`config.mk`:
```
export PLATFORM = ihp-sg13g2
export DESIGN_NAME = bist_controller
export DESIGN_NICKNAME = d
export VERILOG_FILES = /design/src/rtl/bist_controller.sv
export SDC_FILE = /design/constraint.sdc
export NUM_CORES = 1
export LEC_CHECK = 0
export BUFFER_PORTS_ARGS = -buffer_cell sg13g2_buf_2
export CORE_MARGIN = 20
export CORE_UTILIZATION = 53
export CTS_CLUSTER_DIAMETER = 40
export CTS_CLUSTER_SIZE = 7
export DETAILED_ROUTE_END_ITERATION = 10
export GPL_ROUTABILITY_DRIVEN = 0
export PLACE_DENSITY = 0.77
export SYNTH_ARGS = -nofsm -noshare
export SYNTH_HDL_FRONTEND = slang
export SYNTH_SLANG_ARGS = --single-unit
```
`constraint.sdc`:
```
create_clock -name clock -period 1.9 [get_ports clock]
set_clock_uncertainty 0.2 [all_clocks]
set_input_delay 0.095 -clock clock [delete_from_list [all_inputs] [get_ports clock]]
set_output_delay 0.095 -clock clock [all_outputs]
set_load 0.1 [all_outputs]
```
`src/rtl/bist_controller.sv`:
```
// BIST sequencer: flushes a four-input benchmark, streams LFSR patterns into it,
// and folds its single output into a CRC-CCITT signature checked against a golden value.
module bist_controller #(
   parameter int unsigned  PAT_COUNT    = 64,
   parameter int unsigned  FLUSH_CYCLES = 4,
   parameter logic [3:0]   FLUSH_VEC    = 4'b0000,
   parameter logic [3:0]   LFSR_SEED    = 4'b0001,
   parameter logic [15:0]  GOLDEN_SIG   = 16'h0000
) (
   input  logic        clock,
   input  logic        reset_n,
   input  logic        start,
   input  logic        abort,
   input  logic        dut_out,
   output logic [3:0]  dut_in,
   output logic        busy,
   output logic        done,
   output logic        pass,
   output logic [15:0] signature,
   output logic [15:0] pat_idx,
   output logic [1:0]  fsm_state
);

   typedef enum logic [1:0] {
      IDLE  = 2'd0,
      FLUSH = 2'd1,
      RUN   = 2'd2,
      DONE  = 2'd3
   } state_t;

   // An all-zero seed would lock the LFSR, so it is replaced by 0001.
   localparam logic [3:0]  SEED       = (LFSR_SEED == 4'd0) ? 4'd1 : LFSR_SEED;
   localparam logic [7:0]  FLUSH_LAST = 8'(FLUSH_CYCLES - 1);
   localparam logic [15:0] PAT_LAST   = 16'(PAT_COUNT - 1);

   state_t      state, state_nxt;
   logic [7:0]  cnt, cnt_nxt;
   logic [3:0]  lfsr, lfsr_nxt, lfsr_adv;
   logic [3:0]  dut_in_nxt;
   logic        busy_nxt, done_nxt, pass_nxt, fb;
   logic [15:0] sig_nxt, sig_cap, idx_nxt;

   assign fsm_state = state;

   always_ff @(posedge clock) begin
      if (!reset_n) begin
         state     <= IDLE;
         cnt       <= 8'd0;
         lfsr      <= 4'd0;
         dut_in    <= 4'd0;
         busy      <= 1'b0;
         done      <= 1'b0;
         pass      <= 1'b0;
         signature <= 16'd0;
         pat_idx   <= 16'd0;
      end else begin
         state     <= state_nxt;
         cnt       <= cnt_nxt;
         lfsr      <= lfsr_nxt;
         dut_in    <= dut_in_nxt;
         busy      <= busy_nxt;
         done      <= done_nxt;
         pass      <= pass_nxt;
         signature <= sig_nxt;
         pat_idx   <= idx_nxt;
      end
   end

   always_comb begin
      state_nxt  = state;
      cnt_nxt    = cnt;
      lfsr_nxt   = lfsr;
      dut_in_nxt = dut_in;
      busy_nxt   = busy;
      done_nxt   = 1'b0;
      pass_nxt   = pass;
      sig_nxt    = signature;
      idx_nxt    = pat_idx;
      lfsr_adv   = {lfsr[2:0], lfsr[3] ^ lfsr[2]};
      fb         = signature[15] ^ dut_out;
      sig_cap    = {signature[14:0], 1'b0} ^ (fb ? 16'h1021 : 16'h0000);

      case (state)
         IDLE: begin
            if (start) begin
               state_nxt  = FLUSH;
               dut_in_nxt = FLUSH_VEC;
               cnt_nxt    = 8'd0;
               sig_nxt    = 16'd0;
               pass_nxt   = 1'b0;
               busy_nxt   = 1'b1;
            end
         end
         FLUSH: begin
            if (abort) begin
               state_nxt  = IDLE;
               dut_in_nxt = 4'd0;
               busy_nxt   = 1'b0;
               pass_nxt   = 1'b0;
            end else begin
               cnt_nxt = cnt + 8'd1;
               if (cnt == FLUSH_LAST) begin
                  state_nxt  = RUN;
                  lfsr_nxt   = SEED;
                  dut_in_nxt = SEED;
                  idx_nxt    = 16'd0;
               end
            end
         end
         RUN: begin
            // Abort takes priority even over the final capture.
            if (abort) begin
               state_nxt  = IDLE;
               dut_in_nxt = 4'd0;
               busy_nxt   = 1'b0;
               pass_nxt   = 1'b0;
            end else begin
               sig_nxt    = sig_cap;
               lfsr_nxt   = lfsr_adv;
               dut_in_nxt = lfsr_adv;
               idx_nxt    = pat_idx + 16'd1;
               if (pat_idx == PAT_LAST) begin
                  state_nxt  = DONE;
                  dut_in_nxt = 4'd0;
                  busy_nxt   = 1'b0;
                  done_nxt   = 1'b1;
                  pass_nxt   = (sig_cap == GOLDEN_SIG);
               end
            end
         end
         DONE: begin
            state_nxt = IDLE;
         end
         default: begin
            state_nxt = IDLE;
         end
      endcase
   end

endmodule

```
* Yosys cells after proc, flatten, opt, wreduce, memory -nomap -nowiden
Cells that the tools add are included.
** Word-level totals
- Word-level logic and storage cells :: 77
- Input bits :: 5
- Output and inout port bits :: 41
- Register bits :: 53
** Operators by class
- Bitwise logic cells :: 5
- Equality and inequality tests :: 12
- Add/sub/neg operators :: 2
- Reductions and logical operators :: 13
- Muxes and demuxes :: 36
** Operators by type and width (count)
- $mux W16 :: 5
- $pmux W16 S2 :: 2
- $mux W4 :: 7
- $add A16 B1 Y16 const B :: 1
- $eq A16 B6 Y1 const B :: 1
- $logic_not A16 Y1 :: 1
- $mux W8 :: 2
- $pmux W8 S2 :: 1
- $xor A16 B13 Y16 :: 1
- $mux W13 :: 1
- $pmux W4 S3 :: 1
- $reduce_and A3 Y1 :: 4
- $mux W2 :: 5
- $ne A2 B2 Y1 const B :: 5
- $add A8 B1 Y8 const B :: 1
- $eq A8 B2 Y1 const B :: 1
- $mux W1 :: 8
- $pmux W2 S4 :: 1
- $pmux W4 S2 :: 1
- $reduce_and A4 Y1 :: 2
- $ne A3 B3 Y1 const B :: 2
- $pmux W1 S3 :: 2
- $reduce_bool A2 Y1 :: 3
- $eq A2 B2 Y1 const B :: 2
- 6 further kinds :: 8

* Longest topological paths before layout
Gate-level depths: netlist of run 1.
- Word-level depth :: 7
- Depth in mapped cells :: 8
- Gate-level depth less buffers :: 5

* Least setup slack after synthesis of run 1
No wires, ideal clock.
- Path kind :: register -> register
- Start point :: reg state[1] (netlist: fsm_state[1])
- End point :: reg pat_idx[7]
- Data required time :: 1578 ps
- Setup time :: 122 ps
- Data arrival time :: 1377 ps
- Period minus slack after synthesis :: 1699 ps
- Path buffers :: 3
- Slack :: 201 ps
- Stages on the path, launching flop included :: 9
- Cells stage by stage :: dfrbpq_1 > buf_8 > nor2b_2 > and2_1 > buf_2 > a21oi_2 > buf_4 > nor3_2 > mux2_1
** On the way
- Longest elaborated chain between the ends :: 3
- Elaborated cells on any way between the ends :: 8
- Those cells by class :: 5 x eq/ne; 1 x mux; 2 x reduce/logical
** Ends and longest elaborated chain
- from (decl) :: line 36 : state_t state, state_nxt;
- from (signal assigned) :: line 57 : state <= state_nxt;
- $eq A2 B1 Y1 / $eq A2 B2 Y1 (equally long branches) :: line 83 : case (state)
- $ne A2 B2 Y1 (no line) / $reduce_bool A2 Y1 (equally long branches)
- $reduce_and A4 Y1 (no line)
- to (signal assigned) :: line 65 : pat_idx <= idx_nxt;
- to (decl) :: line 20 : output logic [15:0] pat_idx,
Parallel ways exist; a longest one is shown, timed or not.
A chain may end at the register's enable or synchronous reset.

* Worst setup path in the final report of run 1
- Start point :: reg state[1] (netlist: fsm_state[1])
- End point :: reg signature[3]
** On the way
- Longest elaborated chain between the ends :: 3
- Elaborated cells on any way between the ends :: 7
- Those cells by class :: 3 x eq/ne; 1 x mux; 3 x reduce/logical
** Ends and longest elaborated chain
- $eq A2 B2 Y1 / $logic_not A2 Y1 (equally long branches) :: line 83
- $ne A2 B2 Y1 (no line) / $reduce_bool A2 Y1 (equally long branches)
- $reduce_and A3 Y1 (no line)
- to (signal assigned) :: line 64 : signature <= sig_nxt;
- to (decl) :: line 19 : output logic [15:0] signature,
Parallel ways exist; a longest one is shown, timed or not.

==> results_tabular.tex, run 1 <==
\begin{tabular}{lr}
\hline
Metric & Value \\
\hline
\multicolumn{2}{l}{\textbf{Run status}} \\
\quad Outcome & finished clean \\
\multicolumn{2}{l}{\textbf{Floorplan}} \\
\quad Core footprint & 9210 sq um \\
\quad Die Ht & 138 um \\
\quad Die footprint & 19000 sq um \\
\quad Starting density of the core & 55.2\% \\
\quad IO Count & 46 \\
\quad Inserted tap cell count & 0 \\
\quad Std-Cell Rows & 25 \\
\quad Horizontal die dimension & 138 um \\
\multicolumn{2}{l}{\textbf{Timing}} \\
\quad Final worst path period share & 82.7\% \\
\quad Total Neg Setup Slack & 0 ns \\
\quad Number of max-fanout violations in the final report & 0 \\
\quad Highest Clock Rate & 0.637 GHz \\
\quad Slew of the pin with the lowest slew margin & 0.446 ns \\
\quad Count of final hold-check violations & 0 \\
\quad Max-slew headroom at the worst pin & 82.2\% \\
\quad Final number of max-transition violations & 0 \\
\quad Total setup violations reported at the end of the flow & 0 \\
\quad Unrepaired setup endpoints after global routing & false \\
\quad Clock period minus final worst setup slack & 1.57 ns \\
\multicolumn{2}{l}{\textbf{Clock network}} \\
\quad Worst-path clk slew & 0.05 ns \\
\quad Post-cts gate resize count & 0 \\
\quad CTS sink count & 53 \\
\quad Clock root buffer & sg13g2\_buf\_4 \\
\quad Post-CTS setup buffers & 0 \\
\quad Total number of H-tree levels & 3 \\
\quad Clock tree from TritonCTS & done \\
\quad Worst-case clock buffer depth & 2 \\
\quad Source-to-sink clock delay at the later pin of the worst-skew pair & 0.23 ns \\
\quad TritonCTS buffer count & 9 \\
\multicolumn{2}{l}{\textbf{Yosys}} \\
\quad Main area contributors after synthesis & sg13g2\_dfrbpq\_1 51\%, sg13g2\_a21oi\_1 5.4\%, sg13g2\_nor2\_1 4.7\% \\
\quad Cell accounting for the most synthesized area & sg13g2\_dfrbpq\_1 \\
\quad Post-synth top area share & 51.1\% \\
\quad Dominant register cell in the synthesized netlist & sg13g2\_dfrbpq\_1 \\
\quad Number of warning messages in the yosys log & 1 \\
\quad Leading cell type by number of instances after synthesis & sg13g2\_dfrbpq\_1 \\
\quad Post-synthesis instance area & 5080 sq um \\
\quad Distinct cell type count after synthesis & 35 \\
\quad Commonest cells post-synth & 53 x sg13g2\_dfrbpq\_1, 33 x sg13g2\_nor2\_1, 30 x sg13g2\_a21oi\_1 \\
\quad Sequential element share of the synthesized area & 51.1\% \\
\quad Gate count of the mapped netlist & 310 \\
\quad Flip-flop and latch count after synthesis & 53 \\
\quad Synthesized area per cell & 16.4 sq um \\
\multicolumn{2}{l}{\textbf{Worst setup path}} \\
\quad Nature of the critical path startpoint & flip-flop \\
\quad Highest fanout seen on the critical path & 7 \\
\quad Sort of element at the end of the critical path & flip-flop \\
\quad Required time of the critical path & 1.80 ns \\
\quad Path type of the worst setup path & flip-flop to flip-flop \\
\quad Critical Path AT & 1.47 ns \\
\multicolumn{2}{l}{\textbf{Route}} \\
\quad DRC & 0 \\
\quad Sum of Metal3 wire segment lengths after detailed routing & 4330 um \\
\quad Routed wire length & 9510 um \\
\quad Number of detailed-route iterations in the first pass & 4 \\
\quad Metal4 WL post-DR & 201 um \\
\quad Overall via count from detail\_route & 2414 \\
\quad Final antenna-violating net count & 0 \\
\quad Detailed-route wire length per cell & 22.3 um \\
\quad Via/cell ratio & 5.65 \\
\quad Initial detailed-routing violation count & 168 \\
\quad Wl on Metal2 & 4990 um \\
\multicolumn{2}{l}{\textbf{Final layout}} \\
\quad Post-route non-filler standard cell count & 427 \\
\quad Layout Nets & 431 \\
\quad Share of cells above drive strength 1 & 14.1\% \\
\quad Layout overhead on the synthesized area & 18.6\% \\
\quad Antenna diodes & 0 \\
\multicolumn{2}{l}{\textbf{GRT}} \\
\quad Pin count of the biggest net entering global routing & 9 \\
\quad GR Overflow Total & 0 \\
\quad Global routing usage summed across all routing layers & 7.05\% \\
\quad Number of global-route vias before repair & 2533 \\
\quad Global-route wire length before repair & 15400 um \\
\quad Antenna violations before repair & 0 \\
\multicolumn{2}{l}{\textbf{Run}} \\
\quad Max-cap viol count & 0 \\
\multicolumn{2}{l}{\textbf{Placement}} \\
\quad Number of instances in the placed design & 412 \\
\quad Number of buffer cells added on primary ports & 45 \\
\quad Half-perimeter wire length after placement & 7490 um \\
\multicolumn{2}{l}{\textbf{Pwr}} \\
\quad Pwr Density & 335 nW/um\^{}2 \\
\quad VDD IR max & 0.00302 V \\
\quad LEAKAGE & 221 nW \\
\multicolumn{2}{l}{\textbf{Min path}} \\
\quad Class of the tightest hold or removal check & primary input to flip-flop \\
\hline
\end{tabular}
==> cell type report <==
cell class | instances | area, sq um
Tie cell | 53 | 385
Timing Repair Buffer | 70 | 617
Clock inverter | 3 | 16.3
Clock buffer | 9 | 131
Sequential cell | 53 | 2600
Inverter | 12 | 65.3
Fill cell | 484 | 3180
Multi-Input combinational cell | 227 | 2220
==> metrics by stage <==
step           hold WS (ns)  util (%)  area (sq um)  power (W)  worst slack, ns
2_1_floorplan       -0.0111         -          5460    0.00160            0.201
3_3_place_gp         0.0805      63.3          5830    0.00162            0.375
3_5_place_dp         0.0862      63.3          5830    0.00162            0.335
4_1_cts              0.0360      65.4          6030    0.00203            0.307
5_1_grt              0.0830      65.4          6030    0.00208            0.159
6_report             0.0330      65.4          6030    0.00202            0.329
==> layer usage <==
metal   share of wire, %  vias to the layer above  global-route usage [%]
Metal1                 -                     1309                       -
Metal2                52                     1065                    17.7
Metal3                45                       40                    11.3
Metal4               2.1                        0                       0
Metal5                 0                        -                       0
==> critical path, cell delays in order, from the launching register on <==
cell and delay [ns]:
sg13g2_dfrbpq_1 0.21, sg13g2_buf_1 0.16, sg13g2_inv_1 0.16, sg13g2_nand2_1 0.09, sg13g2_a21oi_1 0.20, sg13g2_buf_1 0.20
sg13g2_nand3_1 0.12, sg13g2_a21oi_1 0.10
==> layout by cell type (no fill, tap or decap), drive strengths merged, types with 4 or more instances in the layout <==
cell,count
buf,76
dfrbpq,53
tiehi,53
nor2,33
a21oi,31
nand2,30
nand3,23
o21ai,22
and2,16
inv,15
a22oi,10
nand4,10
and4,7
xor2,6
mux2,6
nor4,6
nor3,5
nor2b,4
==> where the power goes <==
| part | total [W] | internal, W | switching (W) |
|---|---|---|---|
| Clock | 0.000412 | 0.000179 | 0.000233 |
| Sequential | 0.00151 | 0.00151 | 0.00000329 |
| Combinational | 0.0000933 | 0.0000239 | 0.0000694 |
| Total | 0.00202 | 0.00171 | 0.000305 |
==> repair_timing <==
item | in CTS | in global routing
endpoints found under the setup margin | 0 | 0
hold buffers | 3 | 0
hold endpoints to repair | 15 | 0
==> flip-flops by register name (all words and copies together) (netlist names) <==
signal     cells
busy           1
cnt            8
done           1
dut_in         4
fsm_state      2
lfsr           4
pass           1
pat_idx       16
signature     16
==> logic make-up after synthesis <==
| kind of cell | share of synthesized area, % |
|---|---|
| XOR/XNOR | 2.57 |
| other | 0.143 |
| flip-flops | 51.1 |
| buffers and inverters | 5.14 |
| AO/OA/AOI/OAI | 12.7 |
| multiplexers | 2.14 |
| AND/OR/NAND/NOR | 26.1 |
==> worst paths after layout <==
check	start	to	slack, ns	cells after the start
worst max-delay path	fsm_state[1]$_SDFFE_PN0P_	signature[3]$_SDFFE_PN0P_	0.33	7
worst min-delay path	dut_out	signature[0]$_SDFFE_PN0P_	0.03	5
worst max register to register	fsm_state[1]$_SDFFE_PN0P_	signature[3]$_SDFFE_PN0P_	0.33	7
worst min register to register	dut_in[3]$_SDFFE_PN0P_	dut_in[3]$_SDFFE_PN0P_	0.10	2
Power figures use the tool's default switching activity.
==> inputs of run 2 (changes only) <==
Clock period 1.9 ns to 1.5 ns, I/O delays scaled along.
==> run 2 against run 1 <==
Sequential cell count is the same. Critical path depth shrank 2. Fmax grew 10%. Power grew 29%. Sequential share of layout area shrank 0.38 points. Global-route usage shrank 0.16 points. First-iteration DRC count grew 14%. Register-to-register slack lost 0.25 ns. Clock-buffer cell count grew 4. Combinational power grew 28%. Critical path type unchanged. Critical endpoint is now pat_idx[15]$_SDFFE_PN0P_. Largest power group unchanged.
==> results_tabular.tex, run 2 (same netlist as run 1, synthesis figures left out) <==
\begin{tabular}{lr}
\hline
Metric & Value \\
\hline
\multicolumn{2}{l}{\textbf{Worst setup path}} \\
\quad Nature of the critical path startpoint & flip-flop (unchanged) \\
\quad Path type of the worst setup path & flip-flop to flip-flop (unchanged) \\
\quad Sort of element at the end of the critical path & flip-flop (unchanged) \\
\quad Highest fanout seen on the critical path & 8 (was 7) \\
\quad Required time of the critical path & 1.40 ns (was 1.80 ns) \\
\quad Cell type with the highest occurrence count on the critical path & sg13g2\_and4\_1 \\
\quad Series of cell instances along the critical path & and4\_1 -> and4\_1 -> nand3\_1 -> or4\_1 -> o21ai\_1 (was buf\_1 -> inv\_1 -> nand2\_1 -> a21oi\_1 -> buf\_1 -> nand3\_1 -> a21oi\_1) \\
\quad Critical Path AT & 1.33 ns (was 1.47 ns) \\
\quad Slowest cell on the critical path & sg13g2\_and4\_1 (was sg13g2\_dfrbpq\_1) \\
\quad Largest stage delay on the critical path & 0.25 ns (was 0.21 ns) \\
\multicolumn{2}{l}{\textbf{Route}} \\
\quad Overall via count from detail\_route & 2446 (was 2414) \\
\quad Sum of Metal3 wire segment lengths after detailed routing & 4240 um (was 4330 um) \\
\quad Routed wire length & 9530 um (was 9510 um) \\
\quad Via/cell ratio & 5.58 (was 5.65) \\
\quad Wl on Metal2 & 5030 um (was 4990 um) \\
\quad Detailed-route wire length per cell & 21.7 um (was 22.3 um) \\
\quad Initial detailed-routing violation count & 191 (was 168) \\
\quad DRC & 0 (unchanged) \\
\quad Number of detailed-route iterations in the first pass & 4 (unchanged) \\
\quad Metal4 WL post-DR & 260 um (was 201 um) \\
\quad Final antenna-violating net count & 0 (unchanged) \\
\multicolumn{2}{l}{\textbf{Pwr}} \\
\quad Pwr Density & 423 nW/um\^{}2 (was 335 nW/um\^{}2) \\
\quad VDD IR max & 0.00385 V (was 0.00302 V) \\
\quad Total power consumption of the routed design & 0.00260 W (was 0.00202 W) \\
\quad LEAKAGE & 217 nW (was 221 nW) \\
\multicolumn{2}{l}{\textbf{Floorplan}} \\
\quad Core footprint & 9210 sq um (unchanged) \\
\quad Horizontal die dimension & 138 um (unchanged) \\
\quad IO Count & 46 (unchanged) \\
\quad Die Ht & 138 um (unchanged) \\
\quad Std-Cell Rows & 25 (unchanged) \\
\quad Inserted tap cell count & 0 (unchanged) \\
\quad Die footprint & 19000 sq um (unchanged) \\
\quad Starting density of the core & 55.2\% (unchanged) \\
\multicolumn{2}{l}{\textbf{Clock network}} \\
\quad Total number of H-tree levels & 3 (unchanged) \\
\quad TritonCTS buffer count & 9 (unchanged) \\
\quad Worst-case clock buffer depth & 2 (unchanged) \\
\quad CTS sink count & 53 (unchanged) \\
\quad Worst-path clk slew & 0.05 ns (about the same) \\
\quad Clock root buffer & sg13g2\_buf\_4 (unchanged) \\
\quad Source-to-sink clock delay at the later pin of the worst-skew pair & 0.23 ns (about the same) \\
\quad Clock tree from TritonCTS & done (unchanged) \\
\multicolumn{2}{l}{\textbf{Min path}} \\
\quad Class of the tightest hold or removal check & primary input to flip-flop (unchanged) \\
\multicolumn{2}{l}{\textbf{Timing}} \\
\quad Highest Clock Rate & 0.701 GHz (was 0.637 GHz) \\
\quad Final number of max-transition violations & 0 (unchanged) \\
\quad PnR worst setup slack & 0.0742 ns (was 0.329 ns) \\
\quad Final worst path period share & 95.1\% (was 82.7\%) \\
\quad Count of final hold-check violations & 0 (unchanged) \\
\quad WHS & 0.0521 ns (was 0.0330 ns) \\
\quad Total setup violations reported at the end of the flow & 0 (unchanged) \\
\quad Clock period minus final worst setup slack & 1.43 ns (was 1.57 ns) \\
\quad Unrepaired setup endpoints after global routing & false (unchanged) \\
\quad Slew of the pin with the lowest slew margin & 0.255 ns (was 0.446 ns) \\
\quad Number of max-fanout violations in the final report & 0 (unchanged) \\
\quad Max-slew headroom at the worst pin & 89.8\% (was 82.2\%) \\
\multicolumn{2}{l}{\textbf{Final layout}} \\
\quad Antenna diodes & 0 (unchanged) \\
\quad Most common library cell in the layout ignoring fill and taps & sg13g2\_tiehi \\
\quad Layout overhead on the synthesized area & 20.8\% (was 18.6\%) \\
\quad Top Registers & pat\_idx (16), signature (16), cnt (8) (unchanged) \\
\quad Total area of sequential cells & 2620 sq um (was 2600 sq um) \\
\quad Multi-input gate area in the final layout & 2220 sq um (unchanged) \\
\quad Filler cell count in the final layout & 475 (was 484) \\
\quad Share of cells above drive strength 1 & 17.4\% (was 14.1\%) \\
\quad Layout Nets & 438 (was 431) \\
\quad Commonest cells after routing, fill and taps aside & 53 x sg13g2\_tiehi, 48 x sg13g2\_buf\_2, 40 x sg13g2\_dfrbpq\_1, 33 x sg13g2\_nor2\_1 (was 53 x sg13g2\_dfrbpq\_1, 53 x sg13g2\_tiehi, 45 x sg13g2\_buf\_2, 33 x sg13g2\_nor2\_1, 30 x sg13g2\_a21oi\_1) \\
\quad Post-route non-filler standard cell count & 438 (was 427) \\
\multicolumn{2}{l}{\textbf{Placement}} \\
\quad Placement-stage worst setup slack & 0.0738 ns (was 0.335 ns) \\
\quad Half-perimeter wire length after placement & 7550 um (was 7490 um) \\
\quad Number of buffer cells added on primary ports & 45 (unchanged) \\
\quad Number of instances in the placed design & 417 (was 412) \\
\multicolumn{2}{l}{\textbf{Run status}} \\
\quad Outcome & finished clean (unchanged) \\
\multicolumn{2}{l}{\textbf{GRT}} \\
\quad Antenna violations before repair & 0 (unchanged) \\
\quad Global-route wire length before repair & 15200 um (was 15400 um) \\
\quad Global routing usage summed across all routing layers & 6.89\% (was 7.05\%) \\
\quad Number of global-route vias before repair & 2472 (was 2533) \\
\quad GR Overflow Total & 0 (unchanged) \\
\quad Pin count of the biggest net entering global routing & 9 (unchanged) \\
\multicolumn{2}{l}{\textbf{Run}} \\
\quad Max-cap viol count & 0 (unchanged) \\
\hline
\end{tabular}
-- run 2: layout make-up --
class / count / share of cell area, %
Sequential cell: 53 / 42.7
Multi-Input combinational cell: 227 / 36.1
Timing Repair Buffer: 77 / 11.0
Tie cell: 53 / 6.27
Clock buffer: 13 / 2.60
Inverter: 12 / 1.06
Clock inverter: 3 / 0.266
-- run 2: final timing paths --
check                                from  depth (start not counted)                         to  slack, ns
setup / recovery  pat_idx[0]$_SDFFE_PN0P_                          5   pat_idx[15]$_SDFFE_PN0P_       0.07
hold / removal                    dut_out                          5  signature[0]$_SDFFE_PN0P_       0.05
setup reg to reg  pat_idx[0]$_SDFFE_PN0P_                          5   pat_idx[15]$_SDFFE_PN0P_       0.07
hold reg to reg    dut_in[3]$_SDFFE_PN0P_                          2     dut_in[3]$_SDFFE_PN0P_       0.10
-- run 2: metrics by stage --
step	setup TNS (ns)	area [sq um]	util (%)
3_5_place_dp	0	5890	63.9
6_report	0	6130	66.6
2_1_floorplan	-0.00948	5480	-
4_1_cts	0	6110	66.4
3_3_place_gp	0	5890	63.9
5_1_grt	0	6130	66.6
-- run 2: critical path: cells and delay by family, from the launching register on --
| kind | cells | cell delay, ns |
|---|---|---|
| flip-flops | 1 | 0.24 |
| AO/OA/AOI/OAI | 1 | 0.04 |
| AND/OR/NAND/NOR | 4 | 0.81 |
-- run 2: what timing repair did --
| item | CTS | global route |
|---|---|---|
| endpoints found under the setup margin | 0 | 12 |
| gates resized for setup | 0 | 4 |
| setup buffers | 0 | 2 |
| hold buffers | 3 | 0 |
| hold endpoints to repair | 14 | 0 |
-- run 2: power by group --
part | switching (W) | total (W) | internal (W)
combinational | 0.0000877 | 0.000119 | 0.0000309
sequential | 0.00000441 | 0.00192 | 0.00191
clock | 0.000305 | 0.000562 | 0.000257
total | 0.000397 | 0.00260 | 0.00220
-- run 2: metal layers --
metal	part of all wire [%]	vias to the layer above	track usage [%]
Metal1	-	1325	-
Metal2	53	1076	17.6
Metal3	44	45	10.7
Metal4	2.7	0	0.0977
Metal5	0	-	0
==> inputs of run 3 (changes only) <==
Settings changed: RECOVER_POWER set to 50.
==> run 3 against run 2 <==
Final area shrank 1.2%. Routed wire length shrank 0.61%. Clock-buffer cell count is the same. Sequential power is essentially flat. First-iteration DRC count shrank 8.4%. Core utilization shrank 0.83 points. Combinational power is essentially flat. Power is essentially flat. Sequential cell count is the same. Fmax shrank 0.27%. Critical path type unchanged.
==> results_tabular.tex, run 3 (same netlist as run 1, synthesis figures left out) <==
\begin{tabular}{lr}
\hline
Metric & Value \\
\hline
\multicolumn{2}{l}{\textbf{Run status}} \\
\quad Outcome & finished clean (unchanged) \\
\multicolumn{2}{l}{\textbf{Pwr}} \\
\quad Pwr Density & 429 nW/um\^{}2 (was 423 nW/um\^{}2) \\
\quad LEAKAGE & 215 nW (was 217 nW) \\
\quad VDD IR max & 0.00398 V (was 0.00385 V) \\
\multicolumn{2}{l}{\textbf{Clock network}} \\
\quad Worst-case clock buffer depth & 2 (unchanged) \\
\quad TritonCTS buffer count & 9 (unchanged) \\
\quad Source-to-sink clock delay at the later pin of the worst-skew pair & 0.23 ns (about the same) \\
\quad Total number of H-tree levels & 3 (unchanged) \\
\quad CTS sink count & 53 (unchanged) \\
\quad Worst-path clk slew & 0.05 ns (about the same) \\
\quad Clock tree from TritonCTS & done (unchanged) \\
\quad Clock root buffer & sg13g2\_buf\_4 (unchanged) \\
\multicolumn{2}{l}{\textbf{GRT}} \\
\quad Global-route wire length before repair & 15200 um (unchanged) \\
\quad Global routing usage summed across all routing layers & 6.89\% (unchanged) \\
\quad Antenna violations before repair & 0 (unchanged) \\
\quad Number of global-route vias before repair & 2472 (unchanged) \\
\quad GR Overflow Total & 0 (unchanged) \\
\quad Pin count of the biggest net entering global routing & 9 (unchanged) \\
\multicolumn{2}{l}{\textbf{Final layout}} \\
\quad Top Registers & pat\_idx (16), signature (16), cnt (8) (unchanged) \\
\quad End-of-flow core utilization & 65.8\% (was 66.6\%) \\
\quad Layout Nets & 438 (unchanged) \\
\quad Layout overhead on the synthesized area & 19.2\% (was 20.8\%) \\
\quad Antenna diodes & 0 (unchanged) \\
\quad Commonest cells after routing, fill and taps aside & 72 x sg13g2\_buf\_1, 53 x sg13g2\_tiehi, 40 x sg13g2\_dfrbpq\_1, 33 x sg13g2\_nor2\_1, 30 x sg13g2\_a21oi\_1 (was 53 x sg13g2\_tiehi, 48 x sg13g2\_buf\_2, 40 x sg13g2\_dfrbpq\_1, 33 x sg13g2\_nor2\_1) \\
\quad Share of cells above drive strength 1 & 7.76\% (was 17.4\%) \\
\quad Most common library cell in the layout ignoring fill and taps & sg13g2\_buf\_1 (was sg13g2\_tiehi) \\
\multicolumn{2}{l}{\textbf{Placement}} \\
\quad Half-perimeter wire length after placement & 7550 um (unchanged) \\
\quad Number of buffer cells added on primary ports & 45 (unchanged) \\
\multicolumn{2}{l}{\textbf{Timing}} \\
\quad Highest Clock Rate & 0.699 GHz (was 0.701 GHz) \\
\quad Unrepaired setup endpoints after global routing & false (unchanged) \\
\quad Slew of the pin with the lowest slew margin & 0.432 ns (was 0.255 ns) \\
\quad Number of max-fanout violations in the final report & 0 (unchanged) \\
\quad Final worst path period share & 95.3\% (was 95.1\%) \\
\quad Final number of max-transition violations & 0 (unchanged) \\
\quad Count of final hold-check violations & 0 (unchanged) \\
\quad WHS & 0.0375 ns (was 0.0521 ns) \\
\quad Clock period minus final worst setup slack & 1.43 ns (about the same) \\
\quad Max-slew headroom at the worst pin & 82.8\% (was 89.8\%) \\
\quad Total setup violations reported at the end of the flow & 0 (unchanged) \\
\multicolumn{2}{l}{\textbf{Worst setup path}} \\
\quad Series of cell instances along the critical path & and4\_1 -> and4\_1 -> nand3\_1 -> or4\_1 -> o21ai\_1 (unchanged) \\
\quad Slowest cell on the critical path & sg13g2\_and4\_1 (unchanged) \\
\quad Path type of the worst setup path & flip-flop to flip-flop (unchanged) \\
\quad Highest fanout seen on the critical path & 8 (unchanged) \\
\quad Cell type with the highest occurrence count on the critical path & sg13g2\_and4\_1 (unchanged) \\
\quad Largest stage delay on the critical path & 0.25 ns (about the same) \\
\quad Family with the most delay on the worst path & simple AND/OR/NAND/NOR gates (unchanged) \\
\quad Required time of the critical path & 1.40 ns (about the same) \\
\quad Worst path bufs/invs & 0 (unchanged) \\
\quad Critical Path AT & 1.33 ns (about the same) \\
\quad Sort of element at the end of the critical path & flip-flop (unchanged) \\
\quad Nature of the critical path startpoint & flip-flop (unchanged) \\
\multicolumn{2}{l}{\textbf{Floorplan}} \\
\quad Die Ht & 138 um (unchanged) \\
\quad Die footprint & 19000 sq um (unchanged) \\
\quad Inserted tap cell count & 0 (unchanged) \\
\quad Starting density of the core & 55.2\% (unchanged) \\
\quad Horizontal die dimension & 138 um (unchanged) \\
\quad Core footprint & 9210 sq um (unchanged) \\
\quad IO Count & 46 (unchanged) \\
\quad Std-Cell Rows & 25 (unchanged) \\
\multicolumn{2}{l}{\textbf{Route}} \\
\quad DRC & 0 (unchanged) \\
\quad Detailed-route wire length per cell & 21.6 um (was 21.7 um) \\
\quad Initial detailed-routing violation count & 175 (was 191) \\
\quad Number of detailed-route iterations in the first pass & 4 (unchanged) \\
\quad Overall via count from detail\_route & 2457 (was 2446) \\
\quad Via/cell ratio & 5.61 (was 5.58) \\
\quad Routed wire length & 9470 um (was 9530 um) \\
\quad Final antenna-violating net count & 0 (unchanged) \\
\multicolumn{2}{l}{\textbf{Run}} \\
\quad Max-cap viol count & 0 (unchanged) \\
\multicolumn{2}{l}{\textbf{Min path}} \\
\quad Class of the tightest hold or removal check & primary input to flip-flop (unchanged) \\
\hline
\end{tabular}
## run 3: cell type report
type / instances / area (sq um)
fillers: 498 / 3150
flip-flops and latches: 53 / 2620
repair buffers: 77 / 597
tie cells: 53 / 385
inverters: 12 / 65.3
multi-input cells: 227 / 2220
clock buffers: 13 / 160
clock inverters: 3 / 16.3
## run 3: metal layers
| metal | vias to the layer above | part of all wire, % | track usage, % | wire [um] |
|---|---|---|---|---|
| Metal1 | 1325 | - | - | - |
| Metal2 | 1085 | 53 | 17.6 | 5010 |
| Metal3 | 47 | 45 | 10.7 | 4240 |
| Metal4 | 0 | 2.3 | 0.0977 | 215 |
| Metal5 | - | 0 | 0 | 0 |
## run 3: final timing paths
path / start / end / slack (ns) / depth (start not counted)
setup / recovery: pat_idx[0]$_SDFFE_PN0P_ / pat_idx[15]$_SDFFE_PN0P_ / 0.07 / 5
setup reg to reg: pat_idx[0]$_SDFFE_PN0P_ / pat_idx[15]$_SDFFE_PN0P_ / 0.07 / 5
hold reg to reg: dut_in[3]$_SDFFE_PN0P_ / dut_in[3]$_SDFFE_PN0P_ / 0.10 / 2
hold / removal: dut_out / signature[0]$_SDFFE_PN0P_ / 0.04 / 5
## run 3: timing repair
| item | 4_1_cts | 5_1_grt |
|---|---|---|
| resized for setup | 0 | 4 |
| hold buffers | 3 | 0 |
| endpoints found under the setup margin | 0 | 12 |
| hold endpoints to repair | 14 | 0 |
| setup buffers | 0 | 2 |
## run 3: per-stage QoR
step	instances	setup TNS (ns)	setup WS (ns)	total power, W	area [sq um]
3_3_place_gp	417	0	0.104	0.00205	5890
6_report	438	0	0.0703	0.00260	6060
4_1_cts	436	0	0.0408	0.00261	6110
5_1_grt	438	0	0.00596	0.00267	6060
2_1_floorplan	362	-0.00948	-0.00948	0.00203	5480
3_5_place_dp	417	0	0.0738	0.00206	5890
## run 3: report_power, final
part,total [W],switching [W],internal [W]
Sequential,0.00192,0.00000425,0.00191
Clock,0.000564,0.000306,0.000257
Combinational,0.000117,0.0000875,0.0000295
Total,0.00260,0.000398,0.00220
## run 3: worst register-to-register path: stages (launching register included)
cell             delay [ns]
sg13g2_dfrbpq_2        0.24
sg13g2_and4_1          0.22
sg13g2_and4_1          0.25
sg13g2_nand3_1         0.16
sg13g2_or4_1           0.19
sg13g2_o21ai_1         0.04
